**config.mk**
```make
export PLATFORM = ihp-sg13g2
export DESIGN_NAME = rom_arbiter
export DESIGN_NICKNAME = d
export VERILOG_FILES = /design/src/rtl/rom_arb_pkg.sv /design/src/rtl/rom_arb_tag_pipe.sv /design/src/rtl/rom_arbiter.sv
export SDC_FILE = /design/constraint.sdc
export NUM_CORES = 1
export LEC_CHECK = 0
export ABC_CLOCK_PERIOD_IN_PS = 1650
export BUFFER_PORTS_ARGS = -buffer_cell sg13g2_buf_2
export CAP_MARGIN = 20
export CORE_AREA = 18 18 81 84
export DETAILED_ROUTE_END_ITERATION = 10
export DIE_AREA = 0 0 99 102
export PLACE_DENSITY = 0.8
export SLEW_MARGIN = 15
export SYNTH_ARGS = -nofsm -noshare
export SYNTH_HDL_FRONTEND = slang
export SYNTH_SLANG_ARGS = --single-unit
```
**constraint.sdc**
```tcl
create_clock -name sys_clk -period 1.65 [get_ports sys_clk]
set_input_delay 0.0825 -clock sys_clk [delete_from_list [all_inputs] [get_ports sys_clk]]
set_output_delay 0.0825 -clock sys_clk [all_outputs]
set_load 0.005 [all_outputs]
```
**src/rtl/rom_arb_pkg.sv**
```systemverilog
// rom_arb_pkg: shared widths, requester id and tag types for the
// ROM arbiter (rom_arbiter, rom_arb_tag_pipe).
package rom_arb_pkg;

    localparam int ROM_AW     = 8;
    localparam int ROM_DW     = 8;
    localparam int RD_LAT_MAX = 4;

    typedef enum logic {
        REQ0 = 1'b0,
        REQ1 = 1'b1
    } req_id_t;

    typedef struct packed {
        logic    valid;
        req_id_t id;
    } tag_t;

endpackage

```
**src/rtl/rom_arb_tag_pipe.sv**
```systemverilog
// rom_arb_tag_pipe: RD_LAT-deep shift register of read tags.
// Ports: i_clk, i_rst_n (async clear), i_tag in, o_tag (exiting tag).
module rom_arb_tag_pipe
    import rom_arb_pkg::*;
#(
    parameter int RD_LAT = 1
) (
    input  logic i_clk,
    input  logic i_rst_n,
    input  tag_t i_tag,
    output tag_t o_tag
);

    tag_t r_pipe [RD_LAT];

    always_ff @(posedge i_clk or negedge i_rst_n) begin
        if (!i_rst_n) begin
            for (int i = 0; i < RD_LAT; i++) begin
                r_pipe[i] <= '0;
            end
        end else begin
            r_pipe[0] <= i_tag;
            for (int i = 1; i < RD_LAT; i++) begin
                r_pipe[i] <= r_pipe[i-1];
            end
        end
    end

    assign o_tag = r_pipe[RD_LAT-1];

endmodule

```
**src/rtl/rom_arbiter.sv**
```systemverilog
// rom_arbiter: shares one synchronous ROM between two requesters,
// tagging each issued read and returning data with a per-requester
// valid strobe.
// Ports: sys_clk, rst_n; req0/addr0, req1/addr1 in; gnt0/gnt1 out;
// rdata, rvalid0/rvalid1 out; rom_addr out, rom_q in.
// Build option: ROM_ARB_FIXED_PRIO_EN selects fixed priority (req0
// wins) instead of the default round-robin.
module rom_arbiter
    import rom_arb_pkg::*;
#(
    parameter int RD_LAT = 1
) (
    input  logic              sys_clk,
    input  logic              rst_n,
    input  logic              req0,
    input  logic [ROM_AW-1:0] addr0,
    input  logic              req1,
    input  logic [ROM_AW-1:0] addr1,
    output logic              gnt0,
    output logic              gnt1,
    output logic [ROM_DW-1:0] rdata,
    output logic              rvalid0,
    output logic              rvalid1,
    output logic [ROM_AW-1:0] rom_addr,
    input  logic [ROM_DW-1:0] rom_q
);

    logic              w_any;
    logic              w_pick1;
    tag_t              w_tag_in;
    tag_t              w_tag_out;
    logic              r_gnt0;
    logic              r_gnt1;
    logic [ROM_AW-1:0] r_rom_addr;
    logic [ROM_DW-1:0] r_rdata;
    logic              r_rvalid0;
    logic              r_rvalid1;

    assign w_any = req0 | req1;

`ifdef ROM_ARB_FIXED_PRIO_EN
    assign w_pick1 = req1 & ~req0;
`else
    // r_prio1 set means requester 1 wins the next tie
    logic r_prio1;

    assign w_pick1 = req1 & (~req0 | r_prio1);

    always_ff @(posedge sys_clk or negedge rst_n) begin
        if (!rst_n) begin
            r_prio1 <= 1'b0;
        end else if (w_any) begin
            r_prio1 <= ~w_pick1;
        end
    end
`endif

    always_ff @(posedge sys_clk or negedge rst_n) begin
        if (!rst_n) begin
            r_gnt0     <= 1'b0;
            r_gnt1     <= 1'b0;
            r_rom_addr <= '0;
        end else begin
            r_gnt0 <= w_any & ~w_pick1;
            r_gnt1 <= w_pick1;
            if (w_any) begin
                r_rom_addr <= w_pick1 ? addr1 : addr0;
            end
        end
    end

    // The tag enters the pipe one edge after the grant, lining its exit
    // up with the cycle in which rom_q carries that read's data.
    assign w_tag_in.valid = r_gnt0 | r_gnt1;
    assign w_tag_in.id    = r_gnt1 ? REQ1 : REQ0;

    rom_arb_tag_pipe #(
        .RD_LAT (RD_LAT)
    ) u_tag_pipe (
        .i_clk   (sys_clk),
        .i_rst_n (rst_n),
        .i_tag   (w_tag_in),
        .o_tag   (w_tag_out)
    );

    always_ff @(posedge sys_clk or negedge rst_n) begin
        if (!rst_n) begin
            r_rdata   <= '0;
            r_rvalid0 <= 1'b0;
            r_rvalid1 <= 1'b0;
        end else begin
            r_rvalid0 <= w_tag_out.valid & (w_tag_out.id == REQ0);
            r_rvalid1 <= w_tag_out.valid & (w_tag_out.id == REQ1);
            if (w_tag_out.valid) begin
                r_rdata <= rom_q;
            end
        end
    end

    assign gnt0     = r_gnt0;
    assign gnt1     = r_gnt1;
    assign rom_addr = r_rom_addr;
    assign rdata    = r_rdata;
    assign rvalid0  = r_rvalid0;
    assign rvalid1  = r_rvalid1;

endmodule

```
# == Yosys cells after proc, flatten, opt, wreduce, memory -nomap -nowiden ==
# Cells that the tools add are included.
# classes
n_mux,2
n_bitwise,10
# op_table
cell,n
8-bit two-way mux,1
1-bit bitwise AND,4
1-bit NOT,3
1-bit OR,3
1-bit two-way mux,1
# totals
reg_bits,23

# == Longest topological paths before layout ==
# Gate-level depths: netlist of run 1.
# depth
ltp_word,5
depth_mapped,4

# == Hierarchy ==
# Synthesis of run 1 repeated with hierarchy kept, for this count alone.
# hier_totals
cells_unflattened,85
area_unflattened_um2,1890.6
# modules_own_cells
module,n_inst,cells_each,area_per_inst_um2
rom_arbiter,1,83,1792.6
rom_arb_tag_pipe,1,2,98.0

# == Worst setup path before layout of run 1 ==
# No wires, ideal clock.
# synth_path
path_kind,register -> register
startpoint,register r_prio1
endpoint,"register r_rom_addr[7], in the netlist rom_addr[7]"
t_required_ns,1.512
stages_incl_launch_ff,4
path_slack_ns,0.985
setup_ns,0.138
period_less_slack_ns,0.665
arrival_time_ns,0.528
n_path_buf,0
cell_sequence,dfrbpq_1 > nand2_2 > and2_1 > a221oi_1
# synth_via
elab_chain_cells,3
# synth_lines
item,line_no,source
from (decl),rom_arbiter.sv:45,logic r_prio1;
from (signal assigned),rom_arbiter.sv:53,r_prio1 <= ~w_pick1;
1-bit OR,rom_arbiter.sv:47,assign w_pick1 = req1 & (~req0 | r_prio1);
1-bit bitwise AND,rom_arbiter.sv:47,
8-bit two-way mux,rom_arbiter.sv:67,r_rom_addr <= w_pick1 ? addr1 : addr0;
to (signal assigned),rom_arbiter.sv:67,
to (decl),rom_arbiter.sv:34,logic [ROM_AW-1:0] r_rom_addr;
# No other way between the ends.
# A chain may end at the register's enable or synchronous reset.

# == Final worst setup path of run 1 ==
# layout_path
startpoint,register r_prio1
endpoint,"register r_rom_addr[3], in the netlist rom_addr[3]"
# Same word-level chain as after synthesis.

==> metrics.txt, run 1 <==
# TYPE chip_impl_metric gauge
chip_impl_info{name="run_status",value="completed"} 1
chip_impl_metric{name="yosys_warnings",unit=""} 1
chip_impl_info{name="critical_path.slowest_cell",value="o21ai_1"} 1
chip_impl_metric{name="worst_setup_slack_for_register_to_register_paths",unit="ns"} 0.88
chip_impl_metric{name="synth.top_cell.area_share",unit=""} 0.672
chip_impl_info{name="cell_type_with_the_largest_total_area_after_synthesis",value="dfrbpq_1"} 1
chip_impl_metric{name="drcViolationCount",unit=""} 0
chip_impl_metric{name="clock-sinks",unit=""} 23
chip_impl_metric{name="cts_buffers",unit=""} 5
chip_impl_metric{name="layout_cell_share_with_drive_strength_beyond_1",unit=""} 0.403
chip_impl_metric{name="timing.critical_path.fanout_max",unit=""} 8
chip_impl_metric{name="detailedRoute.firstPassIterationCount",unit=""} 4
chip_impl_info{name="worst_setup_path_start_kind",value="flip-flop"} 1
chip_impl_metric{name="timing_worst_slew_pin_value",unit="ns"} 0.374
chip_impl_metric{name="critPathBufInv",unit=""} 0
chip_impl_metric{name="finalMaxSlewViolations",unit=""} 0
chip_impl_metric{name="crit_cells",unit=""} 2
chip_impl_metric{name="clock_latency",unit="ns"} 0.19
chip_impl_metric{name="drv_cap",unit=""} 0
chip_impl_metric{name="netlist_instances",unit=""} 78
chip_impl_info{name="timing.critical_path.cells",value="o21ai_1 > o21ai_1"} 1
chip_impl_metric{name="critical_path_required",unit="ns"} 1.71
chip_impl_info{name="critical_path.startpoint",value="r_prio1"} 1
chip_impl_metric{name="timing.critical_path.slowest_cell_delay",unit="ns"} 0.32
chip_impl_metric{name="grt_first_pass_wirelength",unit="mm"} 5.13
chip_impl_metric{name="wirelength",unit="mm"} 3.32
chip_impl_metric{name="ys_seq_elements",unit=""} 23
chip_impl_metric{name="dpl.hpwl",unit="mm"} 2.84
chip_impl_metric{name="tap-cell-count",unit=""} 0
chip_impl_metric{name="clkTransAtPathRegs",unit="ns"} 0.06
chip_impl_metric{name="dr_total_vias",unit=""} 719
chip_impl_metric{name="post-route-util",unit=""} 0.542
chip_impl_metric{name="irDropWorstVdd",unit="uV"} 1470
chip_impl_info{name="hold_path.startpoint",value="addr1[0]"} 1
chip_impl_metric{name="antenna_found_initial",unit=""} 0
chip_impl_metric{name="maximum_frequency_from_static_timing_analysis",unit="MHz"} 1300
chip_impl_metric{name="cts_post_setup_buffers_inserted",unit=""} 0
chip_impl_metric{name="pin_count_of_the_biggest_net_entering_global_routing",unit=""} 9
chip_impl_metric{name="p_leak",unit="nW"} 129
chip_impl_metric{name="setup_violations",unit=""} 0
chip_impl_metric{name="postSynthNetCount",unit=""} 106
chip_impl_metric{name="drt_iter0_markers",unit=""} 41
chip_impl_metric{name="cts-resized-gates",unit=""} 0
chip_impl_metric{name="nets",unit=""} 163
chip_impl_metric{name="cts_buffer_depth",unit=""} 2
chip_impl_metric{name="ant_nets",unit=""} 0
chip_impl_info{name="critPathKind",value="reg2reg"} 1
chip_impl_metric{name="chipWidth",unit="um"} 99
chip_impl_metric{name="post_synth_instance_area",unit="um^2"} 1680
chip_impl_info{name="worst_path_most_repeated_cell",value="o21ai_1"} 1
chip_impl_info{name="cts-root-buf",value="buf_2"} 1
chip_impl_metric{name="dpl_cell_area",unit="um^2"} 2120
chip_impl_metric{name="sequential_fraction_of_the_synthesis_area",unit=""} 0.672
chip_impl_metric{name="initial_utilization",unit=""} 0.418
chip_impl_info{name="ys_top_cells_by_area",value="dfrbpq_1 67%, mux2_1 8.7%, and2_1 4.9%"} 1
chip_impl_metric{name="stdcell_area",unit="um^2"} 2170
chip_impl_metric{name="grt_usage",unit=""} 0.0472
chip_impl_metric{name="placed_cells_incl_taps",unit=""} 128
chip_impl_metric{name="skew",unit="ns"} 0.00225
chip_impl_metric{name="vias_per_cell",unit=""} 5.37
chip_impl_metric{name="grt.overflow.total",unit=""} 0
chip_impl_info{name="r2r_start",value="r_prio1"} 1
chip_impl_metric{name="finalWeightedCongestion",unit=""} 0.600
chip_impl_info{name="worst_hold_path_type",value="in2reg"} 1
chip_impl_metric{name="postSynthAreaPerCell",unit="um^2"} 21.5
chip_impl_metric{name="synth_cell_types",unit=""} 15
chip_impl_metric{name="io_buffers",unit=""} 47
chip_impl_info{name="worst_setup_path_end_kind",value="flip-flop"} 1
chip_impl_metric{name="grt_pass1_vias",unit=""} 780
chip_impl_metric{name="tns",unit="ns"} 0
chip_impl_metric{name="synth_to_final_area_change",unit="%"} 29.5
chip_impl_metric{name="num_antenna_cells",unit=""} 0
chip_impl_metric{name="pwr_density_cell",unit="nW/um^2"} 530
chip_impl_info{name="grt_setup_unrepaired",value="false"} 1
chip_impl_metric{name="ff2ff_path_depth",unit=""} 2
chip_impl_metric{name="ios",unit=""} 48
chip_impl_metric{name="timing.final.crit_period",unit="ns"} 0.769
chip_impl_metric{name="maxSlewHeadroom",unit=""} 0.851
chip_impl_metric{name="worst-endpoint-arrival",unit="ns"} 0.83
chip_impl_metric{name="report.final.hold_viol_count",unit=""} 0
chip_impl_metric{name="post_layout_nonfiller_instances",unit=""} 134
chip_impl_info{name="crit_family",value="compound AO/OA/AOI/OAI gates"} 1
chip_impl_metric{name="total_die_area",unit="um^2"} 10100
chip_impl_metric{name="core",unit="um^2"} 4010
chip_impl_metric{name="rows",unit=""} 17
chip_impl_metric{name="fanout_violations",unit=""} 0
chip_impl_metric{name="whs_path_depth",unit=""} 3
chip_impl_metric{name="htree_levels",unit=""} 2
chip_impl_metric{name="wire_per_inst",unit="um"} 24.8
chip_impl_metric{name="cts-hold-fix-buffers",unit=""} 0
chip_impl_metric{name="final.period_utilization",unit=""} 0.466
chip_impl_metric{name="die_height",unit="um"} 102
chip_impl_metric{name="final.hold.worst_slack",unit="ns"} 0.0679
chip_impl_info{name="cts_tree",value="built"} 1
## power by group
part	internal, mW	switching, mW	total (mW)
clock	0.0623	0.105	0.168
combinational	0.0826	0.0601	0.143
sequential	0.819	0.0218	0.840
total	0.963	0.187	1.15
## layout by cell type, fill, tap and decap left out, drive strengths merged
cell and n:
a21oi 1, or2 1, mux2 8, buf 58, and2 9, o21ai 9
a221oi 1, dfrbpq 23, a22oi 7, inv 12, nand2 1, nor2 2
nor2b 2
## layer usage
layer / global-route usage / vias to the layer above / wire, um
Metal1: - / 390 / -
Metal2: 0.0987 / 311 / 1460
Metal3: 0.0903 / 18 / 1800
Metal4: 0 / 0 / 62
Metal5: 0 / - / 0
## registers in the layout, indices dropped and copies added (netlist names)
register and flops:
gnt0 1, rdata 8, u_tag_pipe.o_tag 2, rvalid0 1, gnt1 1, rvalid1 1, rom_addr 8, r_prio1 1
## path summary, 6_finish.rpt
check,to
max reg2reg,rom_addr[3]
max,rom_addr[3]
max in group asynchronous,gnt1
min reg2reg,u_tag_pipe.o_tag[0]
min in group asynchronous,rom_addr[0]
min,rom_addr[0]
## metrics by stage
stage	setup WS, ns	power (mW)
global route	0.800	1.20
floorplan	0.985	0.907
CTS	0.879	1.16
finish	0.881	1.15
global placement	0.921	0.993
detailed placement	0.862	0.999
## layout make-up
| type | count | area (um^2) |
|---|---|---|
| clock buffers | 5 | 45.4 |
| clock inverters | 1 | 5.44 |
| fillers | 226 | 1840 |
| inverters | 11 | 59.9 |
| multi-input cells | 41 | 464 |
| flip-flops and latches | 23 | 1130 |
| repair buffers | 53 | 470 |
## worst register-to-register path, stage delays in order, from the launching register on
cell and delay (ns):
dfrbpq_1 0.21, o21ai_1 0.32, o21ai_1 0.11
## kinds of logic (layout without fill, tap and decap cells)
logic type | count (synthesis) | in the layout | share of synthesized area
AO/OA/AOI/OAI | 18 | 18 | 0.108
buffers and inverters | 14 | 70 | 0.0509
AND/OR/NAND/NOR | 15 | 15 | 0.0823
multiplexers | 8 | 8 | 0.0866
flip-flops | 23 | 23 | 0.672
## cell usage after synthesis
cell type and n:
dfrbpq_1 23, inv_1 11, and2_1 9, o21ai_1 9
mux2_1 8, a22oi_1 7, buf_2 2, nor2b_1 2
a21oi_1 1, a221oi_1 1, buf_1 1, nand2_2 1
nor2_1 1, nor2_2 1, or2_1 1
Power figures use the tool's default switching activity.
==> run 2, diff against run 1 <==
--- a/config.mk
+++ b/config.mk
@@ -5,7 +5,7 @@
 export SDC_FILE = /design/constraint.sdc
 export NUM_CORES = 1
 export LEC_CHECK = 0
-export ABC_CLOCK_PERIOD_IN_PS = 1650
+export ABC_CLOCK_PERIOD_IN_PS = 800
 export BUFFER_PORTS_ARGS = -buffer_cell sg13g2_buf_2
 export CAP_MARGIN = 20
 export CORE_AREA = 18 18 81 84
==> constraint.sdc (replaced) <==
create_clock -name sys_clk -period 0.8 [get_ports sys_clk]
set_input_delay 0.04 -clock sys_clk [delete_from_list [all_inputs] [get_ports sys_clk]]
set_output_delay 0.04 -clock sys_clk [all_outputs]
set_load 0.005 [all_outputs]
==> run 2 against run 1 <==
- critical path depth increased by 2
- highest routed layer unchanged
- power rose by 110%
- clock-buffer cell count did not move
- via count increased by 4.7%
- sequential cell count did not move
- maximum frequency increased by 5.7%
- cell area grew 0.58%
- die area is the same
- sequential share of layout area down 0.30 points
- largest cell class unchanged
==> metrics.txt, run 2 (same netlist as run 1, synthesis figures left out) <==
# TYPE chip_impl_metric gauge
chip_impl_metric{name="layout_cell_share_with_drive_strength_beyond_1",unit=""} 0.422
chip_impl_metric{name="worst-endpoint-arrival",unit="ns"} 0.80
chip_impl_metric{name="timing_worst_slew_pin_value",unit="ns"} 0.156
chip_impl_metric{name="p_leak",unit="nW"} 126
chip_impl_metric{name="drv_cap",unit=""} 0
chip_impl_metric{name="drt_iter0_markers",unit=""} 25
chip_impl_metric{name="clock-sinks",unit=""} 23
chip_impl_metric{name="htree_levels",unit=""} 2
chip_impl_metric{name="cts_buffers",unit=""} 5
chip_impl_metric{name="maximum_frequency_from_static_timing_analysis",unit="MHz"} 1380
chip_impl_metric{name="cts_post_setup_buffers_inserted",unit=""} 0
chip_impl_metric{name="setup_violations",unit=""} 0
chip_impl_metric{name="wirelength",unit="mm"} 3.40
chip_impl_metric{name="antenna_found_initial",unit=""} 0
chip_impl_metric{name="report.final.hold_viol_count",unit=""} 0
chip_impl_metric{name="initial_utilization",unit=""} 0.418
chip_impl_info{name="critical_path.startpoint",value="r_prio1"} 1
chip_impl_info{name="cts-root-buf",value="buf_2"} 1
chip_impl_info{name="r2r_start",value="r_prio1"} 1
chip_impl_metric{name="grt_usage",unit=""} 0.0499
chip_impl_info{name="worst_hold_path_type",value="in2reg"} 1
chip_impl_metric{name="total_die_area",unit="um^2"} 10100
chip_impl_metric{name="dpl.hpwl",unit="mm"} 2.81
chip_impl_metric{name="critPathBufInv",unit=""} 1
chip_impl_metric{name="die_height",unit="um"} 102
chip_impl_metric{name="vias_per_cell",unit=""} 5.58
chip_impl_metric{name="pin_count_of_the_biggest_net_entering_global_routing",unit=""} 9
chip_impl_metric{name="finalWeightedCongestion",unit=""} 0.603
chip_impl_metric{name="cts-hold-fix-buffers",unit=""} 0
chip_impl_info{name="critPathKind",value="reg2reg"} 1
chip_impl_metric{name="wire_per_inst",unit="um"} 25.2
chip_impl_metric{name="final.period_utilization",unit=""} 0.909
chip_impl_metric{name="detailedRoute.firstPassIterationCount",unit=""} 4
chip_impl_info{name="critical_path.slowest_cell",value="dfrbpq_1"} 1
chip_impl_metric{name="fanout_violations",unit=""} 0
chip_impl_metric{name="io_buffers",unit=""} 47
chip_impl_metric{name="clkTransAtPathRegs",unit="ns"} 0.06
chip_impl_metric{name="finalMaxSlewViolations",unit=""} 0
chip_impl_metric{name="cts-resized-gates",unit=""} 0
chip_impl_info{name="run_status",value="completed"} 1
chip_impl_metric{name="timing.final.crit_period",unit="ns"} 0.727
chip_impl_metric{name="tap-cell-count",unit=""} 0
chip_impl_info{name="timing.critical_path.cells",value="nand2_2 > buf_1 > a22oi_1 > o21ai_1"} 1
chip_impl_metric{name="ant_nets",unit=""} 0
chip_impl_metric{name="timing.critical_path.slowest_cell_delay",unit="ns"} 0.22
chip_impl_metric{name="drcViolationCount",unit=""} 0
chip_impl_metric{name="irDropWorstVdd",unit="uV"} 5180
chip_impl_metric{name="grt.overflow.total",unit=""} 0
chip_impl_info{name="cts_tree",value="built"} 1
chip_impl_info{name="crit_family",value="flip-flops"} 1
chip_impl_metric{name="skew",unit="ns"} 0.00191
chip_impl_metric{name="rows",unit=""} 17
chip_impl_metric{name="chipWidth",unit="um"} 99
chip_impl_metric{name="ios",unit=""} 48
chip_impl_metric{name="core",unit="um^2"} 4010
chip_impl_metric{name="num_antenna_cells",unit=""} 0
chip_impl_metric{name="timing.critical_path.fanout_max",unit=""} 8
chip_impl_info{name="worst_setup_path_start_kind",value="flip-flop"} 1
chip_impl_info{name="grt_setup_unrepaired",value="false"} 1
chip_impl_metric{name="grt_first_pass_wirelength",unit="mm"} 5.43
chip_impl_info{name="final_cell_mix",value="55 x buf_2, 23 x dfrbpq_1, 12 x inv_1"} 1
chip_impl_metric{name="tns",unit="ns"} 0
chip_impl_metric{name="maxSlewHeadroom",unit=""} 0.938
chip_impl_metric{name="synth_to_final_area_change",unit="%"} 30.3
chip_impl_info{name="layout.cells.most_common",value="buf_2"} 1
chip_impl_metric{name="critical_path_required",unit="ns"} 0.87
chip_impl_metric{name="post-route-util",unit=""} 0.545
chip_impl_metric{name="nets",unit=""} 164
chip_impl_metric{name="dr_total_vias",unit=""} 753
chip_impl_metric{name="cts_buffer_depth",unit=""} 2
chip_impl_metric{name="grt_pass1_vias",unit=""} 835
chip_impl_metric{name="clock_latency",unit="ns"} 0.19
chip_impl_info{name="hold_path.startpoint",value="addr1[6]"} 1
chip_impl_info{name="worst_setup_path_end_kind",value="flip-flop"} 1
chip_impl_metric{name="pwr_density_cell",unit="nW/um^2"} 1090
==> run 2: final cells by class <==
class,count,area [um^2]
Clock buffer,5,45.4
Clock inverter,1,5.44
Fill cell,231,1830
Inverter,11,59.9
Multi-Input combinational cell,41,464
Sequential cell,23,1130
Timing Repair Buffer,54,483
==> run 2: metal layers <==
metal / wire length [um] / GRT usage
Metal3: 1850 / 0.0962
Metal4: 60 / 0
Metal5: 0 / 0
Metal2: 1490 / 0.103
==> run 2: worst paths after layout <==
| path | endpoint | cells past startpoint | slack [ns] |
|---|---|---|---|
| setup / recovery | rom_addr[5] | 4 | 0.07 |
| hold / removal | rom_addr[6] | 3 | 0.02 |
| setup reg to reg | rom_addr[5] | 4 | 0.07 |
| hold reg to reg | u_tag_pipe.o_tag[0] | 0 | 0.23 |
| max in group asynchronous | u_tag_pipe.o_tag[1] | 2 | 0.52 |
| min in group asynchronous | rom_addr[1] | 1 | 0.09 |
==> run 2: through the flow <==
stage,setup slack [ns],instances,hold WS (ns),instance area (um^2),total power [mW]
2_1_floorplan,0.135,78,0.137,1680,1.87
3_3_place_gp,0.141,129,0.208,2130,2.05
3_5_place_dp,0.0773,129,0.213,2130,2.06
4_1_cts,0.0772,135,0.0105,2180,2.39
5_1_grt,0.0225,135,0.00377,2180,2.47
6_report,0.0730,135,0.0199,2180,2.37
==> run 2: report_power, final <==
part	switching (mW)	internal (mW)	total, mW
registers	0.0440	1.69	1.73
clock network	0.213	0.128	0.341
logic	0.126	0.174	0.299
total	0.382	1.99	2.37
==> run 2: worst register-to-register path: cells and delay by family (launching register included) <==
kind	cells	stage delay, ns
AOI/OAI and AO/OA	2	0.18
buffers and inverters	1	0.14
DFF	1	0.22
and+or+nand+nor	1	0.07
